===== src/rtl/issue_scoreboard.sv =====
// Decode-stage hazard/issue controller with a fixed-latency shadow pipeline and halt drain.
// Optional ISSUE_SCOREBOARD_FORWARD_EN: with bypassing, only load-use in ALU stalls.
module issue_scoreboard #(
  parameter int unsigned DEPTH     = 3,
  parameter logic [31:0] HALT_WORD = 32'h8000_0000,
  parameter int unsigned CNT_W     = 32
) (
  input  logic             clock,
  input  logic             reset,
  input  logic             insn_valid,
  input  logic [31:0]      insn,
  input  logic [4:0]       src_rs,
  input  logic [4:0]       src_rt,
  input  logic             uses_rs,
  input  logic             uses_rt,
  input  logic [4:0]       dst_rd,
  input  logic             dst_we,
  input  logic             is_load,
  input  logic             reads_done,
  input  logic             branch_taken,
  output logic             issue,
  output logic             stall,
  output logic             bubble,
  output logic             halted,
  output logic [CNT_W-1:0] stall_count,
  output logic [CNT_W-1:0] issue_count
);

  typedef enum logic [1:0] {StRun, StDrain, StHalted} state_e;

  state_e                     state_q, state_d;
  logic [DEPTH-1:0]           valid_q, we_q;
  logic [DEPTH-1:0][4:0]      rd_q;
  logic [CNT_W-1:0]           stall_cnt_q, issue_cnt_q;
  logic                       haz_rs, haz_rt, empty, is_halt;
  logic                       issue_c, stall_c;

`ifdef ISSUE_SCOREBOARD_FORWARD_EN
  logic ld0_q;
  logic unused_tail;
  // Older stages are fully bypassed, so their tracking bits are only shifted.
  assign unused_tail = ^{rd_q[DEPTH-1], we_q[DEPTH-1]};

  always_comb begin
    haz_rs = uses_rs && (src_rs != 5'd0) && valid_q[0] && we_q[0] && ld0_q && (rd_q[0] == src_rs);
    haz_rt = uses_rt && (src_rt != 5'd0) && valid_q[0] && we_q[0] && ld0_q && (rd_q[0] == src_rt);
  end
`else
  logic unused_load;
  assign unused_load = is_load;

  always_comb begin
    haz_rs = 1'b0;
    haz_rt = 1'b0;
    for (int k = 0; k < DEPTH; k++) begin
      if (valid_q[k] && we_q[k] && (rd_q[k] == src_rs)) haz_rs = 1'b1;
      if (valid_q[k] && we_q[k] && (rd_q[k] == src_rt)) haz_rt = 1'b1;
    end
    haz_rs = haz_rs && uses_rs && (src_rs != 5'd0);
    haz_rt = haz_rt && uses_rt && (src_rt != 5'd0);
  end
`endif

  assign empty   = (valid_q == '0);
  assign is_halt = (insn == HALT_WORD);

  always_comb begin
    state_d = state_q;
    issue_c = 1'b0;
    stall_c = 1'b0;
    halted  = 1'b0;
    unique case (state_q)
      StRun: begin
        stall_c = insn_valid && (haz_rs || haz_rt) && !branch_taken;
        issue_c = insn_valid && !stall_c && !branch_taken && !is_halt;
        if (insn_valid && is_halt && reads_done && !branch_taken) state_d = StDrain;
      end
      StDrain: begin
        stall_c = 1'b1;
        // A taken branch means the halt word was fetched down a wrong path.
        if (branch_taken)  state_d = StRun;
        else if (empty)    state_d = StHalted;
      end
      StHalted: begin
        stall_c = 1'b1;
        halted  = 1'b1;
      end
      default: state_d = StRun;
    endcase
  end

  assign issue       = issue_c;
  assign stall       = stall_c;
  assign bubble      = !issue_c;
  assign stall_count = stall_cnt_q;
  assign issue_count = issue_cnt_q;

  always_ff @(posedge clock or posedge reset) begin
    if (reset) begin
      state_q     <= StRun;
      valid_q     <= '0;
      we_q        <= '0;
      rd_q        <= '0;
      stall_cnt_q <= '0;
      issue_cnt_q <= '0;
`ifdef ISSUE_SCOREBOARD_FORWARD_EN
      ld0_q       <= 1'b0;
`endif
    end else begin
      state_q <= state_d;
      for (int k = DEPTH - 1; k > 0; k--) begin
        valid_q[k] <= valid_q[k-1];
        we_q[k]    <= we_q[k-1];
        rd_q[k]    <= rd_q[k-1];
      end
      valid_q[0]  <= issue_c;
      // Writes to $0 are never hazards.
      we_q[0]     <= issue_c && dst_we && (dst_rd != 5'd0);
      rd_q[0]     <= dst_rd;
      stall_cnt_q <= stall_cnt_q + CNT_W'(stall_c);
      issue_cnt_q <= issue_cnt_q + CNT_W'(issue_c);
`ifdef ISSUE_SCOREBOARD_FORWARD_EN
      ld0_q       <= issue_c && is_load;
`endif
    end
  end

endmodule


===== config.mk =====
export PLATFORM = asap7
export DESIGN_NAME = issue_scoreboard
export DESIGN_NICKNAME = d
export VERILOG_FILES = /design/src/rtl/issue_scoreboard.sv
export SDC_FILE = /design/constraint.sdc
export NUM_CORES = 1
export LEC_CHECK = 0
export BUFFER_PORTS_ARGS = -buffer_cell BUFx3_ASAP7_75t_R
export CORE_ASPECT_RATIO = 1.1
export CORE_MARGIN = 1
export CORE_UTILIZATION = 25
export CORNER = TC
export CTS_CLUSTER_SIZE = 10
export DETAILED_ROUTE_END_ITERATION = 7
export GPL_TIMING_DRIVEN = 0
export PLACE_DENSITY = 0.42
export SLEW_MARGIN = 20
export SYNTH_ARGS = -nofsm -noshare
export SYNTH_HDL_FRONTEND = slang
export SYNTH_SLANG_ARGS = --single-unit

===== constraint.sdc =====
# times in ps, capacitances in fF
create_clock -name clock -period 469 [get_ports clock]
set_clock_uncertainty 5 [all_clocks]
set_input_delay 23.45 -clock clock [delete_from_list [all_inputs] [get_ports clock]]
set_output_delay 23.45 -clock clock [all_outputs]
set_load 2 [all_outputs]

==> summary.txt, run 1 <==
Status
  • Outcome: complete, no violations

Synth
  • Dominant cell type by area after synthesis: DFFASRHQNx1
  • Top FF cell, synth: DFFASRHQNx1
  • Largest cells by area after synthesis: DFFASRHQNx1 48%, XNOR2x2 13%, XOR2x2 5.9%, INVx1 5.7%, OR3x1 4.4%
  • FFs w/ async S/R, synth: 100%
  • Synthesized area per cell: 0.156 µm²
  • Area share of the largest cell type after synthesis: 48.5%
  • Cells after synthesis: 435
  • Synth cell types: 27
  • Mapped cell area: 68.0 µm²
  • Yosys warns: 1
  • Seq/Total Area, Yosys: 48.5%
  • Number of synthesized register bits: 87

Power and ir drop
  • Leak: 75.9 nW
  • Pwr Density: 5630 nW/µm²
  • Worst vdd ir: 1.28 mV

Die
  • Die ar.: 342 µm²
  • Core ar.: 266 µm²
  • Die X: 17.7 µm
  • Initial Util: 25.5%
  • I/O pin count: 124
  • Die height: 19.3 µm
  • Row count: 63

Route
  • DRT Pass-1 Iters: 4
  • Remaining DRCs: 0
  • DRT iter0 DRCs: 51
  • Wire per inst: 1.89 µm
  • Antenna viol nets, final: 0
  • DRT Wirelength: 1550 µm
  • DR vias: 4817
  • Vias per cell: 5.87

Timing
  • Fin. max-slew vios: 0
  • Worst-Margin Slew: 86.8 ps
  • Period utilisation layout: 87.0%
  • Final setup violation count: 0
  • RSZ-0062 raised after global routing: no
  • Fin crit period: 408 ps
  • Final hold violation count: 0
  • Setup tns final: 0 ps
  • F_max: 2450 MHz
  • Relative slew slack: 72.9%
  • Hold slack: 6.64 ps

CTS
  • Max clock buf depth: 2
  • CTS root buffer: BUFx4
  • CTS tree: built
  • CTS Sinks: 87
  • H-tree Lvls: 3
  • CTS resizes: 0
  • Worst-skew pair later-pin latency: 67 ps
  • Total CTS buffers: 9
  • Reg clk slew, reported paths: 30 ps

Worst setup path
  • CP arrival: 379 ps
  • Crit path max-delay cell type: DFFASRHQNx1
  • Crit path max-delay family: simple AND/OR/NAND/NOR gates
  • Worst Setup SP: rd_q[1]
  • Critical Path Source Type: register
  • FF-to-FF Start: issue_count[5]
  • Critical Path RT: 441 ps
  • Crit Path Class: reg2out
  • CP max FO: 10
  • CP bufs+invs: 3
  • CP max stage delay: 78 ps
  • Kind of end point of the critical path: output port
  • Crit path cell chain: XNOR2x1 -> OR4x1 -> OR4x1 -> AO21x1 -> AND3x1 -> BUFx3 -> INVx1 -> BUFx3

GRT
  • M4 usage: 1.75%
  • Vias in the first global route: 4924
  • Most crowded layer after global routing: M2
  • Routing usage on M2: 12.1%
  • Largest net degree at the start of global routing: 28
  • GRT overflow: 0
  • M3 global-route usage: 10.8%
  • GRT Total Usage: 5.59%
  • First-pass GRT wire length: 2430 µm

Worst hold path
  • Worst Hold Class: in2reg
  • Hold Crit Start: branch_taken

Final layout
  • Synth-to-Final Area Change: 33.8%
  • Final Util: 34.2%
  • Ratio of cells with drive above 1 in the final layout: 42.0%
  • Antenna Diode Count: 0
  • Nets: 746

Placement
  • GP Congestion: 0.533
  • PortBufs: 122
  • Dpl hpwl: 1220 µm

Flow run
  • Maxcap violations: 0
[sequential cells by signal, summed over array words and instances (netlist names)]
| register | cells |
|---|---|
| state_q | 2 |
| stall_count | 32 |
| issue_count | 32 |
| valid_q | 3 |
| we_q | 3 |
| rd_q | 15 |
[worst paths after layout]
kind                       slack [ps]         endpoint  cells after the start
max                                61            stall                      8
min                                 7       state_q[1]                      5
max reg2reg                        80  issue_count[28]                      9
min reg2reg                        44          we_q[2]                      1
max in group asynchronous         381   issue_count[8]                      7
min in group asynchronous          17  stall_count[29]                      6
[layer usage]
layer  wire, µm  part of all wire (%)
M2          611                    39
M3          727                    47
M4           96                   6.2
M5          116                   7.5
M6            0                     0
M7            0                     0
[cell usage in the layout, fill, tap and decap left out, drive strengths merged]
cell type	n
AND2	20
AND3	8
AND4	15
AO21	5
AO22	1
AOI22	1
BUF	175
DFFASRHQN	87
INV	96
NAND2	2
NAND3	1
NOR2	9
OA21	2
OAI21	7
OR2	6
OR3	35
OR4	27
OR5	23
TIEHI	87
XNOR2	63
XOR2	25
[per-stage QoR]
step | total power [mW] | worst slack, ps | cell area, µm² | cells
finish | 0.512 | 61.1 | 91.0 | 821
global route | 0.533 | 38.7 | 91.0 | 821
CTS | 0.519 | 50.8 | 91.0 | 821
detailed placement | 0.387 | 81.6 | 87.0 | 772
global placement | 0.385 | 80.2 | 86.1 | 769
floorplan | 0.330 | 102 | 71.8 | 521
[logic make-up after synthesis]
group,count (synthesis),synth area share (%)
and+or+nand+nor,146,21.0
buffers and inverters,97,6.90
xor gates and xnor gates,88,21.0
DFF,87,48.5
AOI/OAI and AO/OA,16,2.55
other,1,0.0643
[cell usage after synthesis, types with 5 or more instances]
cell type,number
AND2x2,20
AND3x1,7
AND4x1,15
AO21x1,5
DFFASRHQNx1,87
INVx1,89
NOR2x1,9
OAI21x1,7
OR2x2,6
OR3x1,34
OR4x1,27
OR5x1,23
XNOR2x1,10
XNOR2x2,53
XOR2x2,25
[worst min-delay path, stage by stage]
cell and delay, ps:
BUFx2 13, BUFx3 15, INVx1 8, AND4x1 16
OR2x2 21
[cell type report]
| cell class | instances | area (µm²) |
|---|---|---|
| fillers | 1294 | 175 |
| flip-flops and latches | 87 | 33.0 |
| multi-input cells | 250 | 30.3 |
| repair buffers | 158 | 14.0 |
| inverters | 90 | 3.98 |
| tie cells | 87 | 3.81 |
| well taps | 126 | 3.67 |
| clock buffers | 10 | 0.991 |
| plain buffers | 7 | 0.744 |
| clock inverters | 6 | 0.554 |
[what timing repair did]
| action | in CTS | in global routing |
|---|---|---|
| hold buffers | 33 | 0 |
| setup buffers | 0 | 0 |
| hold endpoints to repair | 66 | 0 |
[power by group]
group / internal, mW / switching, mW / total (mW)
Combinational: 0.0835 / 0.0675 / 0.151
Clock: 0.0437 / 0.0848 / 0.128
Sequential: 0.206 / 0.0267 / 0.233
Total: 0.334 / 0.179 / 0.512
(Power assumes the default switching activity.)
==> run 2: changes to the inputs <==
- ABC_AREA: default -> 1
- CORE_UTILIZATION: 25 -> 30
- PLACE_DENSITY: 0.42 -> 0.48
==> run 2 against run 1 <==
Net effect: flip-flop and latch count stayed put; first-iteration DRC count is 24% lower; worst setup slack better by 25 ps; design area is 9.0% higher; critical path depth is 1 higher; wire length is 7.0% higher; fmax is 6.4% higher; register-to-register slack better by 6 ps; cell count is 8.8% higher; clock-buffer cell count is 4 higher; critical endpoint is now issue_count[26]; largest power group unchanged.
==> summary.txt, run 2 <==
Die
  • Core ar.: 250 µm²
  • Die ar.: 323 µm²
  • Die height: 18.8 µm
  • Die X: 17.2 µm
  • Row count: 61
  • I/O pin count: 124
  • Initial Util: 30.7%

CTS
  • CTS Sinks: 87
  • Worst-skew pair later-pin latency: 66 ps
  • CTS root buffer: BUFx4
  • Max clock buf depth: 2
  • CTS tree: built
  • Total CTS buffers: 9
  • H-tree Lvls: 3
  • Reg clk slew, reported paths: 25 ps

Power and ir drop
  • Leak: 79.3 nW
  • Final Power: 457 µW
  • Pwr Density: 4610 nW/µm²
  • Worst vdd ir: 1.38 mV

Final layout
  • Ratio of cells with drive above 1 in the final layout: 37.5%
  • Non-Filler Instances: 893
  • Most common cell after layout, fill and taps aside: BUFx3
  • Nets: 822
  • Final Util: 39.7%
  • Synth-to-Final Area Change: 29.5%
  • Design area: 99.2 µm²
  • Most frequent cells in the layout: 122 x BUFx3, 96 x INVx1, 87 x DFFASRHQNx1, 87 x TIEHIx1, 73 x XOR2x2
  • Antenna Diode Count: 0

Synth
  • Top cells by count, synth: 97 x INVx1, 87 x DFFASRHQNx1, 73 x XOR2x2
  • FFs w/ async S/R, synth: 100%
  • Cells after synthesis: 517
  • Seq/Total Area, Yosys: 43.1%
  • Dominant cell type by area after synthesis: DFFASRHQNx1
  • Synthesized area per cell: 0.148 µm²
  • Yosys warns: 1
  • Number of synthesized register bits: 87
  • Synth cell types: 28
  • Top FF cell, synth: DFFASRHQNx1
  • Largest cells by area after synthesis: DFFASRHQNx1 43%, XOR2x2 15%, NOR2x1 7.4%, INVx1 5.5%, AND3x1 3.8%
  • Most common cell in the netlist: INVx1
  • Area share of the largest cell type after synthesis: 43.1%
  • Mapped cell area: 76.6 µm²

GRT
  • Vias in the first global route: 5264
  • GRT overflow: 0
  • Largest net degree at the start of global routing: 35
  • First-pass GRT wire length: 2600 µm
  • GRT Total Usage: 6.29%

Placement
  • Dpl hpwl: 1340 µm
  • PortBufs: 122
  • GP Congestion: 0.534
  • Cell Count Post-Placement: 850
  • Setup WS pre-CTS: 89.8 ps
  • Placed inst area: 95.5 µm²

Route
  • Vias per cell: 5.89
  • DRT Wirelength: 1660 µm
  • Antenna viol nets, final: 0
  • DR vias: 5263
  • Wire per inst: 1.86 µm
  • DRT iter0 DRCs: 39
  • Remaining DRCs: 0
  • DRT Pass-1 Iters: 3

Timing
  • RSZ-0062 raised after global routing: no
  • Fin. max-slew vios: 0
  • Setup tns final: 0 ps
  • Relative slew slack: 69.5%
  • Worst-Margin Slew: 97.7 ps
  • Setup ws final: 85.8 ps
  • Period utilisation layout: 81.7%
  • Final hold violation count: 0
  • Hold slack: 6.13 ps
  • Fin crit period: 383 ps
  • F_max: 2610 MHz
  • Final setup violation count: 0

Worst setup path
  • CP max FO: 9
  • Critical Path RT: 512 ps
  • Kind of end point of the critical path: register
  • Crit path cell chain: XNOR2x1 -> OR2x2 -> OR3x1 -> AOI21x1 -> NOR3x2 -> NAND3x2 -> INVx2 -> AND3x1 -> XOR2x2
  • Critical Path Source Type: register
  • Crit Path Class: reg2reg
  • CP arrival: 426 ps
  • CP max stage delay: 78 ps
  • Crit path max-delay cell type: DFFASRHQNx1

Flow run
  • Maxcap violations: 0

Worst hold path
  • Worst Hold Class: in2reg

Status
  • Outcome: complete, no violations
## run 2: cell count changes after synthesis, moves of 8 or more
cell     previous run  this run
AND3x1              7        33
INVx1              89        97
NAND2x1             2        28
NAND3x1             0        12
NOR2x1              9        65
NOR3x1              0        11
OR3x1              34        10
OR4x1              27         8
OR5x1              23         5
XNOR2x2            53         5
XOR2x2             25        73
## run 2: where the power goes
part	internal [mW]	switching, mW
Combinational	0.0651	0.0691
Sequential	0.177	0.0129
Clock	0.0603	0.0725
## run 2: kinds of logic after synthesis
| logic type | count (synthesis) | share of synthesized area (%) |
|---|---|---|
| DFF | 87 | 43.1 |
| AOI/OAI and AO/OA | 19 | 2.59 |
| buffers and inverters | 101 | 5.98 |
| other | 1 | 0.0571 |
| and+or+nand+nor | 222 | 29.9 |
| xor gates and xnor gates | 87 | 18.4 |
## run 2: per-layer routing
layer	routed length (µm)	up-vias	global-route usage (%)
M3	806	244	12.8
M2	639	2928	13.4
M7	0	-	0
M1	-	2007	-
M5	86	0	2.25
M6	0	0	0
M4	128	84	2.35
## run 2: path summary, 6_finish.rpt
kind | from | endpoint | slack (ps) | cells after the start
min reg2reg | we_q[1] | we_q[2] | 48 | 1
min in group asynchronous | reset | rd_q[0] | 19 | 6
min | uses_rt | valid_q[0] | 6 | 4
max in group asynchronous | reset | issue_count[30] | 350 | 8
max | rd_q[6] | issue_count[26] | 86 | 9
max reg2reg | rd_q[6] | issue_count[26] | 86 | 9
## run 2: final cells by class
class	count	area (µm²)
well taps	122	3.56
flip-flops and latches	87	33.0
inverters	99	4.39
fillers	1273	151
multi-input cells	328	39.0
repair buffers	152	13.5
clock inverters	2	0.146
tie cells	87	3.81
plain buffers	2	0.219
clock buffers	14	1.55
## run 2: critical path: cells and delay by family, from the launching register on
family | cells | cell delay (ps)
xor gates and xnor gates | 2 | 61
buffers and inverters | 1 | 24
DFF | 1 | 78
AOI/OAI and AO/OA | 1 | 27
and+or+nand+nor | 5 | 164
## run 2: timing repair
action                    4_1_cts  5_1_grt
hold endpoints to repair       65        1
setup buffers                   0        0
resized for setup               0        0
hold buffers                   26        1
